<file path="src/rtl/jop_trace_decoder.sv">
// Two-stage retirement-trace classifier feeding jop_alarm.
// Flags indirect jumps (JALR, C.JR, C.JALR) and keeps saturating stats.
module jop_trace_decoder #(
  parameter bit          ExcludeReturns = 1'b1,
  parameter bit          CountCalls     = 1'b1,
  parameter int unsigned CntWidth       = 32
) (
  input  logic                clk_i,
  input  logic                rst_ni,
  input  logic                enable_i,
  input  logic                flush_i,
  input  logic                clear_i,
  input  logic                instr_valid_i,
  input  logic [31:0]         instr_i,
  output logic                instr_valid_o,
  output logic                is_ind_jump_o,
  output logic [CntWidth-1:0] ind_jump_cnt_o,
  output logic [CntWidth-1:0] instr_cnt_o
);

  localparam logic [CntWidth-1:0] CntMax = '1;
  localparam logic [CntWidth-1:0] CntOne = CntWidth'(1);

  logic                s1_valid;
  logic [31:0]         s1_instr;
  logic                s2_valid;
  logic                s2_flag;
  logic [CntWidth-1:0] jump_cnt;
  logic [CntWidth-1:0] instr_cnt;

  logic [4:0] rd;
  logic [4:0] rs1;
  logic       is_jalr;
  logic       is_cjump;
  logic       is_call;
  logic       is_ret;
  logic       flag;
  logic       unused_imm;

  // Immediate field of JALR does not affect classification.
  assign unused_imm = ^s1_instr[31:20];

  function automatic logic is_link(input logic [4:0] r);
    return (r == 5'd1) || (r == 5'd5);
  endfunction

  // Decode the S1 word into jump / call / return and the final flag.
  always_comb begin
    rd       = s1_instr[11:7];
    rs1      = s1_instr[19:15];
    is_jalr  = (s1_instr[6:0] == 7'b1100111)
             && (s1_instr[14:12] == 3'b000);
    is_cjump = (s1_instr[1:0] == 2'b10)
             && (s1_instr[15:13] == 3'b100)
             && (s1_instr[6:2] == 5'd0)
             && (rd != 5'd0);
    is_call  = (is_jalr && is_link(rd))
             || (is_cjump && s1_instr[12]);
    is_ret   = !is_call
             && ((is_jalr && rd == 5'd0 && is_link(rs1))
             || (is_cjump && !s1_instr[12] && is_link(rd)));
    flag     = (is_jalr || is_cjump)
             && !(ExcludeReturns && is_ret)
             && !(!CountCalls && is_call);
  end

  // Stage 1: capture the gated strobe and the raw word.
  always_ff @(posedge clk_i or negedge rst_ni) begin
    if (!rst_ni) begin
      s1_valid <= 1'b0;
      s1_instr <= '0;
    end else begin
      s1_valid <= instr_valid_i & enable_i & ~flush_i;
      s1_instr <= instr_i;
    end
  end

  // Stage 2: register the classification; flush kills the S1 entry.
  always_ff @(posedge clk_i or negedge rst_ni) begin
    if (!rst_ni) begin
      s2_valid <= 1'b0;
      s2_flag  <= 1'b0;
    end else begin
      s2_valid <= s1_valid & ~flush_i;
      s2_flag  <= s1_valid & ~flush_i & flag;
    end
  end

  // Saturating stats on emitted entries; clear beats increment.
  always_ff @(posedge clk_i or negedge rst_ni) begin
    if (!rst_ni) begin
      instr_cnt <= '0;
      jump_cnt  <= '0;
    end else if (clear_i) begin
      instr_cnt <= '0;
      jump_cnt  <= '0;
    end else begin
      if (s2_valid && instr_cnt != CntMax)
        instr_cnt <= instr_cnt + CntOne;
      if (s2_valid && s2_flag && jump_cnt != CntMax)
        jump_cnt <= jump_cnt + CntOne;
    end
  end

  assign instr_valid_o  = s2_valid;
  assign is_ind_jump_o  = s2_valid & s2_flag;
  assign ind_jump_cnt_o = jump_cnt;
  assign instr_cnt_o    = instr_cnt;

endmodule

</file>
<file path="config.mk">
export PLATFORM = ihp-sg13g2
export DESIGN_NAME = jop_trace_decoder
export DESIGN_NICKNAME = d
export VERILOG_FILES = /design/src/rtl/jop_trace_decoder.sv
export SDC_FILE = /design/constraint.sdc
export NUM_CORES = 1
export LEC_CHECK = 0
export ABC_CLOCK_PERIOD_IN_PS = 3100
export BUFFER_PORTS_ARGS = -buffer_cell sg13g2_buf_4
export CAP_MARGIN = 0
export CORE_MARGIN = 20
export CORE_UTILIZATION = 53
export CTS_BUF_LIST = sg13g2_buf_8 sg13g2_buf_16
export CTS_CLUSTER_SIZE = 7
export DETAILED_ROUTE_END_ITERATION = 10
export PLACE_DENSITY = 0.9
export SKIP_LAST_GASP = 1
export SLEW_MARGIN = 20
export SYNTH_ARGS = -nofsm -noshare
export SYNTH_HDL_FRONTEND = slang
export SYNTH_SLANG_ARGS = --single-unit
</file>
<file path="constraint.sdc">
create_clock -name clk_i -period 3.1 [get_ports clk_i]
set_input_delay 0 -clock clk_i [delete_from_list [all_inputs] [get_ports clk_i]]
set_output_delay 0 -clock clk_i [all_outputs]
set_load 0.03 [all_outputs]
</file>
**After elaboration in Yosys (flattened, before gate mapping)**

Cells that the tools add are included.

- Register bits: 87
- Output and inout port bits: 66
- Logic and storage cells: 56
- Input bits: 38

- Reductions and logical operators: 29
- Add/subtract/negate cells: 2
- Mux-type cells: 4
- Bitwise operators: 6
- Equality and inequality tests: 9

Operator list:

| kind | number |
|---|---|
| two-way mux 32 bit | 4 |
| adder 32 x 1 -> 32 bit, second input constant | 2 |
| != test 32 bit, second input constant | 2 |
| logical AND 1 bit | 15 |
| equality test 5 x 1 -> 1 bit, second input constant | 2 |
| equality test 5 x 3 -> 1 bit, second input constant | 2 |
| logical NOT 5 bit | 2 |
| equality test 7 bit, second input constant | 1 |
| bitwise AND 1 bit | 5 |
| logical OR 1 bit | 5 |
| nonzero test 5 bit | 1 |
| nonzero test 2 bit | 2 |
| equality test 3 bit, second input constant | 1 |
| logical NOT 1 bit | 3 |
| logical NOT 3 bit | 1 |
| equality test 2 bit, second input constant | 1 |
| inverter 1 bit | 1 |

**Logic depth before layout (Yosys ltp)**

Gate-level depths: netlist of the first run.

- Depth in word-level cells: 11
- Gate-level depth with buffers: 8
- Gate-level depth less buffers: 6

**Least setup slack after synthesis of the first run**

OpenSTA, ideal clock, no wires.

- Path kind: flip-flop to flip-flop
- From: reg instr_cnt[0], in the netlist instr_cnt_o[0]
- To: reg instr_cnt[28], in the netlist instr_cnt_o[28]
- Clock period less this slack: 1.464 ns
- Buffers on the path: 2
- Setup time: 0.122 ns
- Setup slack: 1.636 ns
- Data required time: 2.978 ns
- Cell stages (with the launch flop): 8
- Arrival: 1.342 ns
- Cells stage by stage: dfrbpq_1 > and4_1 > buf_8 > nand3_1 > buf_4 > nor4_2 > and3_1 > mux2_1

- Longest elaborated chain between the ends: 3
- Elaborated cells between the ends (all ways): 6
- Those cells by class: add/sub (1); eq/ne (1); mux (2); reduce/logical (2)

RTL lines:

| what | RTL line | source |
|---|---|---|
| start: declaration | 29 | `logic [CntWidth-1:0] instr_cnt;` |
| start signal: assignment | 99 | `instr_cnt <= instr_cnt + CntOne;` |
| adder 32 x 1 -> 32 bit / != test 32 bit (equally long branches) | 99, 98 |  |
| two-way mux 32 bit / logical AND 1 bit (equally long branches) | 98 | `if (s2_valid && instr_cnt != CntMax)` |
| two-way mux 32 bit / nonzero test 2 bit (equally long branches) | -- |  |

Several ways; a longest one is shown, not always the timed one. The select of a mux whose other input is x is not followed.
A chain may end at the register's enable or synchronous reset.

**Final worst setup path of the first run**

- From: reg instr_cnt[13], in the netlist instr_cnt_o[13]
- To: reg instr_cnt[2], in the netlist instr_cnt_o[2]

- Longest elaborated chain between the ends: 3

RTL lines:

| what | RTL line |
|---|---|
| != test 32 bit | 98 |
| logical AND 1 bit | 98 |
| nonzero test 2 bit (no source line) | -- |

No other way between the ends.

==> results of run 1 <==
[cells by family after synthesis]
kind of cell	count (synthesis)	share of synthesized area
buf+inv	48	0.0487
xor+xnor	8	0.0146
mux	13	0.0297
simple gates	231	0.297
flops	86	0.531
compound gates	68	0.0789
[worst paths after layout]
kind	endpoint	slack, ns	from
setup / recovery	instr_cnt_o[2]	1.23	instr_cnt_o[13]
hold / removal	s1_instr[16]	0.17	instr_i[16]
setup reg to reg	instr_cnt_o[2]	1.23	instr_cnt_o[13]
hold reg to reg	instr_valid_o	0.27	s1_valid
max in group asynchronous	s1_instr[12]	1.91	rst_ni
min in group asynchronous	instr_cnt_o[29]	0.27	rst_ni
[cells in the mapped netlist, types with 3 or more instances]
library cell  number
o21ai_1           31
mux2_1            13
nor2_1            34
nand4_1           21
nor4_1            13
a21oi_1           34
or3_1             21
buf_2             10
nor4_2             4
nand3_1           28
dfrbpq_1          86
xor2_1             4
nor3_2             3
inv_1             17
xnor2_1            4
and2_1             7
nor3_1            22
and3_1             6
buf_1             16
and4_1            16
or4_1              5
nand2_1           27
or2_1              4
nor2b_1           12
[area by class of cell]
class	count	area, um^2	share of cell area
clock inverter	10	54.4	0.00525
sequential	86	4210	0.407
clock buffer	17	749	0.0723
inverter	18	103	0.00998
timing repair buffer	144	1910	0.184
multi-input combinational	320	3330	0.322
[sequential cells by signal, indices dropped and copies added (netlist names)]
| signal | cells |
|---|---|
| ind_jump_cnt_o | 32 |
| s1_instr | 19 |
| s1_valid | 1 |
| instr_valid_o | 1 |
| instr_cnt_o | 32 |
| s2_flag | 1 |
[per-layer routing]
| layer | global-route usage | wire [um] | up-vias |
|---|---|---|---|
| Metal5 | 0 | 0 | - |
| Metal4 | 0.00174 | 779 | 0 |
| Metal3 | 0.119 | 6560 | 174 |
| Metal2 | 0.231 | 8490 | 1747 |
| Metal1 | - | - | 1981 |
[worst reg2reg max path: cells and delay by family, from the launching register on]
family	cells	stage delay [ns]
buffers and inverters	3	0.53
AOI/OAI and AO/OA	1	0.07
and+or+nand+nor	4	0.92
DFF	1	0.22
[power groups by stage]
stage	combinational, mW	clock, mW	sequential (mW)
detailed placement	0.0534	0	1.52
CTS	0.0720	1.15	1.51
finish	0.0728	1.13	1.51
global route	0.0787	1.20	1.51
global placement	0.0519	0	1.52
floorplan	0.0143	0	1.52
[repair_timing]
action	4_1_cts	5_1_grt
setup buffers	0	0
endpoints found under the setup margin	0	0
hold buffers	23	0
endpoints found under the hold margin	28	0
==> summary.md, run 1 <==
| Metric | Value |
|---|---|
| Status | finished, violations left |
| Failing checks | max-fanout violations |
| Fmax | 0.535 GHz |
| Clock Tree Root | buf_8 |
| Initial Utilization | 0.555 |
| Pin slew with the least headroom to its limit | 0.524 ns |
| Setup CP Type | flip-flop to flip-flop |
| WP depth | 8 |
| RSZ-0062 raised after global routing | false |
| Final instance area | 10400 um^2 |
| Slowest CP cell | nor4_2 |
| Clock share of power | 0.417 |
| Hold WS | 0.173 ns |
| Fin. Hold Viols | 0 |
| Worst Reg-to-Reg Cells | 8 |
| # Taps | 0 |
| Pins Over Slew Limit | 0 |
| Post-DP HPWL | 11600 um |
| Sw frac | 0.144 |
| Drt total wl | 15800 um |
| Htree depth | 4 |
| MaxCap Viol Count | 0 |
| Antenna viol nets, final | 0 |
| Largest net degree at the start of global routing | 17 |
| Lkg Pwr | 339 nW |
| Avg Cell Area, Syn | 17.5 um^2 |
| Worst min path class | input port to flip-flop |
| Via density per instance | 6.56 |
| Post-synthesis sequential area ratio | 0.531 |
| Gpl congestion | 0.519 |
| Relative slew slack | 0.791 |
| CTS Buf Count | 17 |
| Commonest register cell after synthesis | dfrbpq_1 |
| Final min period | 1.87 ns |
| Max IR drop VDD | 0.00406 V |
| Synth Net Count | 492 |
| Gate power share | 0.027 |
| Worst setup margin | 1.23 ns |
| Crit path max-delay family | simple AND/OR/NAND/NOR gates |
| Input/output buffers | 90 |
| CTS tree | done |
| Die footprint | 26400 um^2 |
| Placed cell area | 9180 um^2 |
| Nature of the critical path endpoint | flip-flop |
| Fillers | 576 |
| Site Rows | 31 |
| Distinct cells, synth | 35 |
| Area leader, netlist | dfrbpq_1 |
| Max-fanout violation count | 1 |
| Wire length per cell | 26.6 um |
| GRT Overall Usage | 0.0845 |
| Die height | 162 um |
| Finished Layout Cells | 595 |
| CP max FO | 8 |
| Die X | 162 um |
| I/O Pins | 104 |
| Area grow syn2layout | 30.6% |
| Core Util, Final | 0.725 |
| CP Data Arrival Time | 2.03 ns |
| WHS Path Cells | 2 |
| CP most frequent cell | buf_1 |
| Int Pwr | 2.33 mW |
| Clock Latency Late Sink | 0.29 ns |
| CP Launch Type | flip-flop |
| Total power | 2.72 mW |
| Clk_skew | 0.00926 ns |
| Initial drt markers | 227 |
| Area share of the largest cell type after synthesis | 0.531 |
| Clock sink count | 86 |
| Tcrit/Tclk final | 0.603 |
| Critical path cell sequence | and4_1 -> nand4_1 -> nor4_2 -> buf_1 -> buf_1 -> buf_1 -> or3_1 -> a21oi_1 |
| Share of cells above drive strength 1 | 0.203 |
| FF+latch count, synth | 86 |
| TritonRoute pass-1 iters | 4 |
| Most frequent cells in the layout | 90 x buf_4, 86 x dfrbpq_1, 34 x nor2_1, 34 x a21oi_1 |
| First-pass GRT wire length | 25600 um |
| Drt drc | 0 |
| Core ar. | 14300 um^2 |
| GR Overflow Total | 0 |
| Vias | 3902 |
| Nets | 625 |
| Max incr delay on CP | 0.29 ns |
| WP data required | 3.26 ns |
| YS warnings | 1 |
| CTS clk-pin slew, worst paths | 0.03 ns |
| Placed insts | 545 |
| Cts repair resizes | 0 |
| Setup TNS Final | 0 ns |
| Synth area leaders | dfrbpq_1 53%, a21oi_1 3.9%, o21ai_1 3.5% |
| Final setup fails | 0 |
| Vias in the first global route | 3789 |
| Buf+Inv Stages, Crit Path | 3 |
| Sw Pwr | 0.390 mW |
| Mapped cell area | 7930 um^2 |
| Post-Place Setup Slack | 1.24 ns |
| Commonest non-fill, non-tap cell in the layout | buf_4 |
| Antenna violations before repair | 0 |
| Sequential Power Share | 0.556 |
| Clk buf depth | 2 |
| Ant diodes | 0 |
| Synth Instances | 454 |
| Pwr per Cell Area | 262 nW/um^2 |
Note: power is estimated with default switching activity, not from simulation.
==> run 2, diff against run 1 <==
--- a/config.mk
+++ b/config.mk
@@ -5,11 +5,11 @@
 export SDC_FILE = /design/constraint.sdc
 export NUM_CORES = 1
 export LEC_CHECK = 0
-export ABC_CLOCK_PERIOD_IN_PS = 3100
+export ABC_CLOCK_PERIOD_IN_PS = 1600
 export BUFFER_PORTS_ARGS = -buffer_cell sg13g2_buf_4
 export CAP_MARGIN = 0
 export CORE_MARGIN = 20
-export CORE_UTILIZATION = 53
+export CORE_UTILIZATION = 50
 export CTS_BUF_LIST = sg13g2_buf_8 sg13g2_buf_16
 export CTS_CLUSTER_SIZE = 7
 export DETAILED_ROUTE_END_ITERATION = 10
==> constraint.sdc (replaced) <==
create_clock -name clk_i -period 1.6 [get_ports clk_i]
set_input_delay 0 -clock clk_i [delete_from_list [all_inputs] [get_ports clk_i]]
set_output_delay 0 -clock clk_i [all_outputs]
set_load 0.03 [all_outputs]
==> summary.md, run 2 (synthesis gave the netlist of run 1 again) <==
| Metric | Value |
|---|---|
| Setup CP Type | flip-flop to flip-flop |
| Worst Reg-to-Reg Cells | 6 |
| Wire length per cell | 27.5 um |
| Metal3 GRT Util | 0.113 |
| Pwr per Cell Area | 498 nW/um^2 |
| Pins Over Slew Limit | 0 |
| Gpl congestion | 0.526 |
| Drt total wl | 17000 um |
| Clock Tree Root | buf_8 |
| Antenna viol nets, final | 0 |
| CP Data Arrival Time | 1.74 ns |
| Clk buf depth | 2 |
| Core Util, Final | 0.694 |
| WP data required | 1.76 ns |
| Drt drc | 0 |
| Fillers | 683 |
| Area grow syn2layout | 33.1% |
| CP Launch Type | flip-flop |
| Ant diodes | 0 |
| Setup TNS Final | 0 ns |
| MaxCap Viol Count | 0 |
| Final setup fails | 0 |
| Int Pwr | 4.51 mW |
| Htree depth | 4 |
| Fin. Hold Viols | 0 |
| Vias in the first global route | 3868 |
| Fmax | 0.636 GHz |
| Largest net degree at the start of global routing | 17 |
| Most frequent cells in the layout | 92 x buf_4, 86 x dfrbpq_1, 51 x buf_1 |
| Max IR drop VDD | 0.0126 V |
| Via density per instance | 6.50 |
| CTS tree | done |
| Die height | 166 um |
| Pin slew with the least headroom to its limit | 0.393 ns |
| Crit path capture | ind_jump_cnt_o[19] |
| Die footprint | 27500 um^2 |
| # Taps | 0 |
| Clock Latency Late Sink | 0.29 ns |
| Failing checks | max-fanout violations |
| Worst min path class | input port to flip-flop |
| Tcrit/Tclk final | 0.983 |
| Storage element area | 4210 um^2 |
| Slowest CP cell | nor4_1 |
| TritonRoute pass-1 iters | 4 |
| GRT Overall Usage | 0.0840 |
| Worst R2R End | ind_jump_cnt_o[19] |
| Antenna violations before repair | 0 |
| Nature of the critical path endpoint | flip-flop |
| Most Crowded Layer GR | Metal2 |
| Relative slew slack | 0.843 |
| Finished Layout Cells | 619 |
| Max incr delay on CP | 0.35 ns |
| Die X | 166 um |
| Initial drt markers | 293 |
| Multi-input logic area | 3330 um^2 |
| Post-DP HPWL | 12500 um |
| Vias | 4022 |
| Share of cells above drive strength 1 | 0.204 |
| First-pass GRT wire length | 27000 um |
| Metal2 Use GR | 0.238 |
| Initial Utilization | 0.522 |
| Clock sink count | 86 |
| Core ar. | 15200 um^2 |
| Worst r2r src | ind_jump_cnt_o[8] |
| Hold WS | 0.0211 ns |
| CTS Buf Count | 17 |
| Lkg Pwr | 378 nW |
| Placed insts | 562 |
| Start point of the critical path | ind_jump_cnt_o[8] |
| Commonest non-fill, non-tap cell in the layout | buf_4 |
| I/O Pins | 104 |
| Critical path cell sequence | nand4_1 -> buf_1 -> nor4_1 -> nand2_1 -> or3_1 -> a21oi_1 |
| Clk_skew | 0.00301 ns |
| Worst R2R Setup Slack | 0.03 ns |
| Sequential Power Share | 0.556 |
| Input/output buffers | 90 |
| Nets | 649 |
| Gate power share | 0.027 |
| Final min period | 1.57 ns |
| Site Rows | 32 |
| CP max FO | 6 |
| Sw Pwr | 0.752 mW |
| Max-fanout violation count | 1 |
| Clock share of power | 0.416 |
| Status | finished, violations left |
| GR Overflow Total | 0 |
| Metal4 Track Usage GR | 0.000650 |
| Sw frac | 0.143 |
| Total power | 5.26 mW |
| CTS clk-pin slew, worst paths | 0.03 ns |
run 2: changes by cell type in the layout (fill, tap and decap cells not counted):
cell / before / now
dlygate4sd3_1: 23 / 22
buf_8: 1 / 2
buf_2: 0 / 2
buf_4: 90 / 92
buf_1: 31 / 51
run 2: worst min path at each step:
stage	cells past startpoint	endpoint	from	slack [ns]
finish	3	ind_jump_cnt_o[20]	clear_i	0.02
CTS	3	ind_jump_cnt_o[20]	clear_i	0.006
floorplan	0	s1_instr[0]	instr_i[0]	0.03
global placement	1	s1_instr[18]	instr_i[18]	0.09
detailed placement	1	s1_instr[10]	instr_i[10]	0.09
global route	3	ind_jump_cnt_o[20]	clear_i	0.02
run 2: timing repair:
| action | in CTS | in global routing |
|---|---|---|
| resized for setup | 0 | 0 |
| setup buffers | 0 | 8 |
| endpoints found under the setup margin | 0 | 19 |
| hold buffers | 22 | 0 |
| hold endpoints to repair | 24 | 0 |
run 2: stage by stage:
stage	cell area, um^2	setup WS (ns)
after floorplan	7930	0.136
after global routing	10600	-0.0656
after CTS	10500	0.0471
final	10600	0.0276
after global placement	9320	0.145
after detailed placement	9320	0.0831
run 2: per-layer routing:
layer | part of all wire | routed length (um)
Metal2 | 0.56 | 9560
Metal3 | 0.39 | 6620
Metal4 | 0.051 | 867
Metal5 | 0 | 0
run 2: layout make-up:
class                      count  share of cell area
multi-input combinational    320               0.316
timing repair buffer         168               0.199
inverter                      18             0.00979
clock buffer                  17              0.0710
sequential                    86               0.399
clock inverter                10             0.00515
run 2: power by group through the flow:
stage | registers [mW] | clock network, mW | logic, mW
after global placement | 2.95 | 0 | 0.104
after global routing | 2.93 | 2.30 | 0.156
after detailed placement | 2.95 | 0 | 0.109
after floorplan | 2.95 | 0 | 0.0277
after CTS | 2.92 | 2.22 | 0.142
final | 2.93 | 2.19 | 0.144
run 2: worst max-delay path, delay by kind of cell (launching register included):
kind | cells | cell delay, ns
buffers and inverters | 1 | 0.17
flip-flops | 1 | 0.23
AO/OA/AOI/OAI | 1 | 0.07
AND/OR/NAND/NOR | 4 | 0.97
